<file path="config.mk">
export PLATFORM = ihp-sg13g2
export DESIGN_NAME = swu_bank_scheduler
export DESIGN_NICKNAME = d
export VERILOG_FILES = /design/src/rtl/swu_pkg.sv /design/src/rtl/swu_desc_fifo.sv /design/src/rtl/swu_bank_scheduler.sv
export SDC_FILE = /design/constraint.sdc
export NUM_CORES = 1
export LEC_CHECK = 0
export BUFFER_PORTS_ARGS = -buffer_cell sg13g2_buf_2
export CAP_MARGIN = 20
export CORE_MARGIN = 35
export CORE_UTILIZATION = 49
export CTS_CLUSTER_DIAMETER = 150
export DETAILED_ROUTE_END_ITERATION = 16
export PLACE_DENSITY = 0.69
export SLEW_MARGIN = 20
export SYNTH_ARGS = -nofsm -noshare
export SYNTH_HDL_FRONTEND = slang
export SYNTH_SLANG_ARGS = --single-unit
export TNS_END_PERCENT = 50
</file>
<file path="constraint.sdc">
create_clock -name aclk -period 1.2 [get_ports aclk]
set_input_delay 0.24 -clock aclk [delete_from_list [all_inputs] [get_ports aclk]]
set_output_delay 0.24 -clock aclk [all_outputs]
set_load 0.01 [all_outputs]
</file>
<file path="src/rtl/swu_pkg.sv">
// Shared types and width helpers for the sliding-window-unit bank scheduler.
package swu_pkg;

    localparam int unsigned DEF_BUFFER_DEPTH = 20;
    localparam int unsigned DEF_MMV_IN       = 2;
    localparam int unsigned DEF_WPB          = DEF_BUFFER_DEPTH / DEF_MMV_IN;
    localparam int unsigned DESC_LEN_W       = 16;

    typedef enum logic {
        FILL = 1'b0,
        WAIT = 1'b1
    } wr_state_t;

    typedef struct packed {
        logic [DESC_LEN_W-1:0] len;
        logic                  last;
    } bank_desc_t;

    function automatic int unsigned wpb_of(input int unsigned depth, input int unsigned mmv);
        return depth / mmv;
    endfunction

    // Index width that never collapses to zero bits.
    function automatic int unsigned width_of(input int unsigned n);
        return (n > 1) ? $clog2(n) : 1;
    endfunction

endpackage

</file>
<file path="src/rtl/swu_desc_fifo.sv">
// Closed-bank descriptor FIFO; head is a registered copy of the oldest entry.
module swu_desc_fifo
    import swu_pkg::*;
#(
    parameter int unsigned DEPTH = 2
) (
    input  logic                       aclk,
    input  logic                       aresetn,
    input  logic                       clear,
    input  logic                       push,
    input  bank_desc_t                 push_data,
    input  logic                       pop,
    output bank_desc_t                 head,
    output logic [$clog2(DEPTH+1)-1:0] count
);

    localparam int unsigned PW = width_of(DEPTH);
    localparam int unsigned CW = $clog2(DEPTH + 1);

    bank_desc_t    mem [DEPTH];
    logic [PW-1:0] wr_ptr;
    logic [PW-1:0] rd_ptr;

    function automatic logic [PW-1:0] ptr_inc(input logic [PW-1:0] p);
        return (p == PW'(DEPTH - 1)) ? '0 : p + PW'(1);
    endfunction

    // Head is updated with the post-cycle oldest entry so it stays a flop output.
    always_ff @(posedge aclk or negedge aresetn) begin
        if (!aresetn) begin
            wr_ptr <= '0;
            rd_ptr <= '0;
            count  <= '0;
            head   <= '0;
            for (int i = 0; i < DEPTH; i++) begin
                mem[i] <= '0;
            end
        end else if (clear) begin
            wr_ptr <= '0;
            rd_ptr <= '0;
            count  <= '0;
            head   <= '0;
        end else begin
            if (push) begin
                mem[wr_ptr] <= push_data;
                wr_ptr      <= ptr_inc(wr_ptr);
            end
            if (pop) begin
                rd_ptr <= ptr_inc(rd_ptr);
            end
            count <= count + CW'(push) - CW'(pop);
            if (pop) begin
                if (count > CW'(1)) begin
                    head <= mem[ptr_inc(rd_ptr)];
                end else if (push) begin
                    head <= push_data;
                end else begin
                    head <= '0;
                end
            end else if ((count == '0) && push) begin
                head <= push_data;
            end
        end
    end

endmodule

</file>
<file path="src/rtl/swu_bank_scheduler.sv">
// Write-side bank/address sequencer and closed-bank handoff for the SWU input buffer.
module swu_bank_scheduler
    import swu_pkg::*;
#(
    parameter int unsigned NWORDS       = 1024,
    parameter int unsigned BUFFER_DEPTH = DEF_BUFFER_DEPTH,
    parameter int unsigned MMV_IN       = DEF_MMV_IN,
    parameter int unsigned NBANKS       = 2
) (
    input  logic                                                  aclk,
    input  logic                                                  aresetn,
    input  logic                                                  s_valid,
    output logic                                                  s_ready,
    output logic                                                  wr_en,
    output logic [width_of(NBANKS)-1:0]                           wr_bank,
    output logic [width_of(wpb_of(BUFFER_DEPTH, MMV_IN))-1:0]     wr_addr,
    output logic                                                  rd_avail,
    output logic [width_of(NBANKS)-1:0]                           rd_bank,
    output logic [$clog2(wpb_of(BUFFER_DEPTH, MMV_IN)):0]         rd_len,
    output logic                                                  rd_last,
    input  logic                                                  rd_done,
    input  logic                                                  restart,
    output logic                                                  frame_done,
    output logic [$clog2(NBANKS+1)-1:0]                           occupancy
);

    localparam int unsigned WPB = wpb_of(BUFFER_DEPTH, MMV_IN);
    localparam int unsigned BW  = width_of(NBANKS);
    localparam int unsigned AW  = width_of(WPB);
    localparam int unsigned LW  = $clog2(WPB) + 1;
    localparam int unsigned OW  = $clog2(NBANKS + 1);
    localparam int unsigned FW  = width_of(NWORDS);

    wr_state_t     state_q;
    wr_state_t     state_d;
    logic [FW-1:0] frame_cnt;
    logic          last_word_c;
    logic          close_c;
    logic          pop_c;
    bank_desc_t    push_desc;
    bank_desc_t    head;
    logic          len_unused;

    assign s_ready     = (state_q == FILL);
    assign wr_en       = s_valid & s_ready;
    assign rd_avail    = (occupancy != '0);
    assign pop_c       = rd_done & rd_avail;
    assign last_word_c = (frame_cnt == FW'(NWORDS - 1));
    assign close_c     = wr_en & ((wr_addr == AW'(WPB - 1)) | last_word_c);

    assign push_desc.len  = DESC_LEN_W'(wr_addr) + DESC_LEN_W'(1);
    assign push_desc.last = last_word_c;

    assign rd_len     = head.len[LW-1:0];
    assign rd_last    = head.last;
    assign len_unused = |(head.len >> LW);

    swu_desc_fifo #(
        .DEPTH (NBANKS)
    ) u_desc_fifo (
        .aclk      (aclk),
        .aresetn   (aresetn),
        .clear     (restart),
        .push      (close_c),
        .push_data (push_desc),
        .pop       (pop_c),
        .head      (head),
        .count     (occupancy)
    );

    always_ff @(posedge aclk or negedge aresetn) begin
        if (!aresetn) begin
            state_q <= FILL;
        end else begin
            state_q <= state_d;
        end
    end

    // Stall only when this close fills the last free bank and nothing is released alongside it.
    always_comb begin
        state_d = state_q;
        if (restart) begin
            state_d = FILL;
        end else begin
            case (state_q)
                FILL: if (close_c && !pop_c && (occupancy == OW'(NBANKS - 1))) state_d = WAIT;
                WAIT: if (pop_c) state_d = FILL;
                default: state_d = FILL;
            endcase
        end
    end

    always_ff @(posedge aclk or negedge aresetn) begin
        if (!aresetn) begin
            wr_bank    <= '0;
            wr_addr    <= '0;
            frame_cnt  <= '0;
            rd_bank    <= '0;
            frame_done <= 1'b0;
        end else if (restart) begin
            wr_bank    <= '0;
            wr_addr    <= '0;
            frame_cnt  <= '0;
            rd_bank    <= '0;
            frame_done <= 1'b0;
        end else begin
            if (wr_en) begin
                if (close_c) begin
                    wr_addr <= '0;
                    wr_bank <= (wr_bank == BW'(NBANKS - 1)) ? '0 : wr_bank + BW'(1);
                end else begin
                    wr_addr <= wr_addr + AW'(1);
                end
                frame_cnt <= last_word_c ? '0 : frame_cnt + FW'(1);
            end
            if (pop_c) begin
                rd_bank <= (rd_bank == BW'(NBANKS - 1)) ? '0 : rd_bank + BW'(1);
            end
            frame_done <= pop_c & head.last;
        end
    end

endmodule

</file>
==> flow_metrics.tcl <==
set metrics [dict create \
    leakage_uw 0.2070 \
    synth_fp_nets 228 \
    end_kind "flip-flop" \
    drc 0 \
    core.rowCount 22 \
    gp_congestion 0.4761 \
    whs_ps 272.9 \
    pre_cts_ws_ps -80.04 \
    avgSynthCellArea_sq_um 16.97 \
    gr-total-overflow 0 \
    synth_area_leaders "dfrbpq_1, o21ai_1, nor2_1" \
    fillers 393 \
    cts_buffers 9 \
    clock_skew_ps 6.582 \
    synth_cell_type_count 35 \
    ys.flop_type "dfrbpq_1" \
    numPortBuffers 22 \
    critical_path.max_stage_delay_ps 250 \
    clockRootBuffer "buf_4" \
    worst_pin_slew_ps 237.1 \
    crit_type "flip-flop to flip-flop" \
    grt_pass1_wl_um 10870 \
    drtIter0Drc 102 \
    syn2layout_area_growth_pct 14.24 \
    p_clk_share_pct 22.4 \
    dpl_cell_area_sq_um 4151 \
    ant_nets 0 \
    via_count 1702 \
    syn_area_sq_um 3785 \
    clk_pin_slew_ps 40 \
    wl_per_cell_um 24.45 \
    period_needed_ps 1157 \
    max_freq_ghz 0.8646 \
    clockBufferDepth 2 \
    arrival_ps 1260 \
    stdcell_area_sq_um 4324 \
    power.density_nw_per_um2 577.0 \
    finalSetupTns_ps 0 \
    grtUsageTotal_pct 3.939 \
    finalSetupViolCount 0 \
    yosysWarnings 1 \
    hold_path_class "primary input to async pin" \
    cts_sinks 40 \
    grt_max_degree 9 \
    yosys_register_bits 40 \
    vdd_drop_max_uv 3589 \
    vias_per_cell 5.993 \
    yosysTopAreaCellShare_pct 51.78 \
    fin_util_pct 59.19 \
    core_region_area_sq_um 7305 \
    wl_um 6943 \
    ys_seq_area_share_pct 51.78 \
    drv_fanout 0 \
    clk_latency_ps 230 \
    seqPwrFrac_pct 73.5 \
    path_cells "and4_1 > and4_2 > buf_1 > or2_2 > and2_1 > a221oi_1" \
    dp_hpwl_um 5464 \
    final_nets 291 \
    timing.final.crit_share_pct 96.38 \
    die-area_sq_um 24930 \
    switching_power_uw 359.3 \
    diodes 0 \
    hold_viol 0 \
    post-synth-top-area-cell "dfrbpq_1" \
    cp.required_ps 1310 \
    grt_pass1_vias 1759 \
    grt_antenna_before_repair 0 \
    worst_slack_ps 43.40 \
    final_layout_size_suffix_gt1_share_pct 17.61 \
    dieWidth_um 157.9 \
    grt_setup_unrepaired "true" \
    maxCapViolCount 0 \
    cts_tree "done" \
    die_h_um 157.9 \
    slew_headroom_pct 90.54 \
    start_util_pct 51.81 \
    slowest_stage "and4_2" \
    post-synth-top-count-cell "dfrbpq_1" \
    htree_num_levels 3 \
    p_int_uw 2135 \
    slew_viol_final 0 \
    combPwrFrac_pct 4.1 \
    swShare_pct 14.40 \
    cp_max_fo 8 \
    status "finished, final reports clean" \
    dr.pass1.iters 4 \
    cp-start-kind "flip-flop" \
    pin_count 23 \
    cts_hold_buf 0 \
    synth_cells 223 \
    synth_common_cells "dfrbpq_1, nor2_1, nand2_1, o21ai_1" \
    tap_cells 0 \
]
metrics by stage:
step           instances  total power, uW
3_5_place_dp         271             1956
5_1_grt              284             2568
2_1_floorplan        223             1907
6_report             284             2495
4_1_cts              281             2515
3_3_place_gp         271             1954
worst max-delay path: cells and delay by family, from the launching register on:
kind / cells / cell delay [ps]
AOI/OAI and AO/OA: 1 / 70
buffers and inverters: 1 / 120
DFF: 1 / 190
and+or+nand+nor: 4 / 650
sequential cells by signal, summed over array words and instances, names as in the netlist:
register,flops
u_desc_fifo.head,6
wr_addr,4
wr_bank,1
frame_cnt,10
u_desc_fifo.wr_ptr,1
frame_done,1
state_q,1
u_desc_fifo.mem,12
rd_bank,1
u_desc_fifo.rd_ptr,1
u_desc_fifo.count,2
layout by cell type (no fill, tap or decap), types with 2 or more instances in the layout:
| cell | n |
|---|---|
| and3_1 | 4 |
| dfrbpq_2 | 3 |
| nor2_1 | 28 |
| nand3b_1 | 2 |
| buf_4 | 11 |
| xor2_1 | 9 |
| nor3_1 | 5 |
| buf_1 | 33 |
| nor2b_1 | 2 |
| dfrbpq_1 | 37 |
| nand3_1 | 6 |
| and2_1 | 4 |
| mux2_1 | 5 |
| a221oi_1 | 6 |
| nand2b_1 | 8 |
| o21ai_1 | 25 |
| nand2_1 | 26 |
| xnor2_1 | 9 |
| a21oi_1 | 6 |
| buf_2 | 27 |
| a22oi_1 | 5 |
| inv_1 | 9 |
metal layers:
layer / part of all wire (%) / global-route usage (%) / vias up / wire [um]
Metal5: 0 / 0 / - / 0
Metal4: 3.8 / 0 / 0 / 264
Metal3: 42 / 6.208 / 36 / 2949
Metal2: 54 / 9.942 / 754 / 3730
Metal1: - / - / 912 / -
power groups by stage:
stage | Clock (uW) | Combinational (uW) | Sequential [uW]
floorplan | 0 | 53.2 | 1850
global placement | 0 | 100 | 1850
detailed placement | 0 | 102 | 1850
CTS | 578 | 104 | 1830
global route | 621 | 114 | 1830
finish | 558 | 103 | 1830
area by class of cell:
| class | instances | area [sq um] | share of cell area [%] |
|---|---|---|---|
| multi-input combinational | 162 | 1631 | 37.73 |
| timing repair buffer | 63 | 537.1 | 12.42 |
| clock buffer | 9 | 130.6 | 3.021 |
| inverter | 10 | 59.88 | 1.385 |
| sequential | 40 | 1965 | 45.45 |
logic make-up after synthesis:
family                 after synthesis  share of synthesized area [%]
flip-flops                          40                          51.78
XOR/XNOR                            18                          6.904
AO/OA/AOI/OAI                       43                          11.50
AND/OR/NAND/NOR                     96                          22.29
buffers and inverters               21                          5.130
multiplexers                         5                          2.397
timing repair:
action                                  in CTS  in global routing
resized for setup                            0                  4
setup buffers                                1                  3
pin swaps                                    0                  5
endpoints found under the setup margin       3                 24
path summary, 6_finish.rpt:
kind | start | endpoint | slack (ps) | cells after the start
min in group aclk | u_desc_fifo.mem[21]$_DFFE_PN0P_ | u_desc_fifo.mem[21]$_DFFE_PN0P_ | 280 | 2
setup / recovery | frame_cnt[6]$_DFFE_PN0P_ | u_desc_fifo.count[1]$_DFF_PN0_ | 40 | 6
max in group asynchronous | aresetn | u_desc_fifo.mem[4]$_DFFE_PN0P_ | 620 | 2
setup reg to reg | frame_cnt[6]$_DFFE_PN0P_ | u_desc_fifo.count[1]$_DFF_PN0_ | 40 | 6
hold / removal | aresetn | u_desc_fifo.head[1]$_DFFE_PN0P_ | 270 | 1
hold reg to reg | u_desc_fifo.mem[21]$_DFFE_PN0P_ | u_desc_fifo.mem[21]$_DFFE_PN0P_ | 280 | 2
Power figures use the tool's default switching activity.
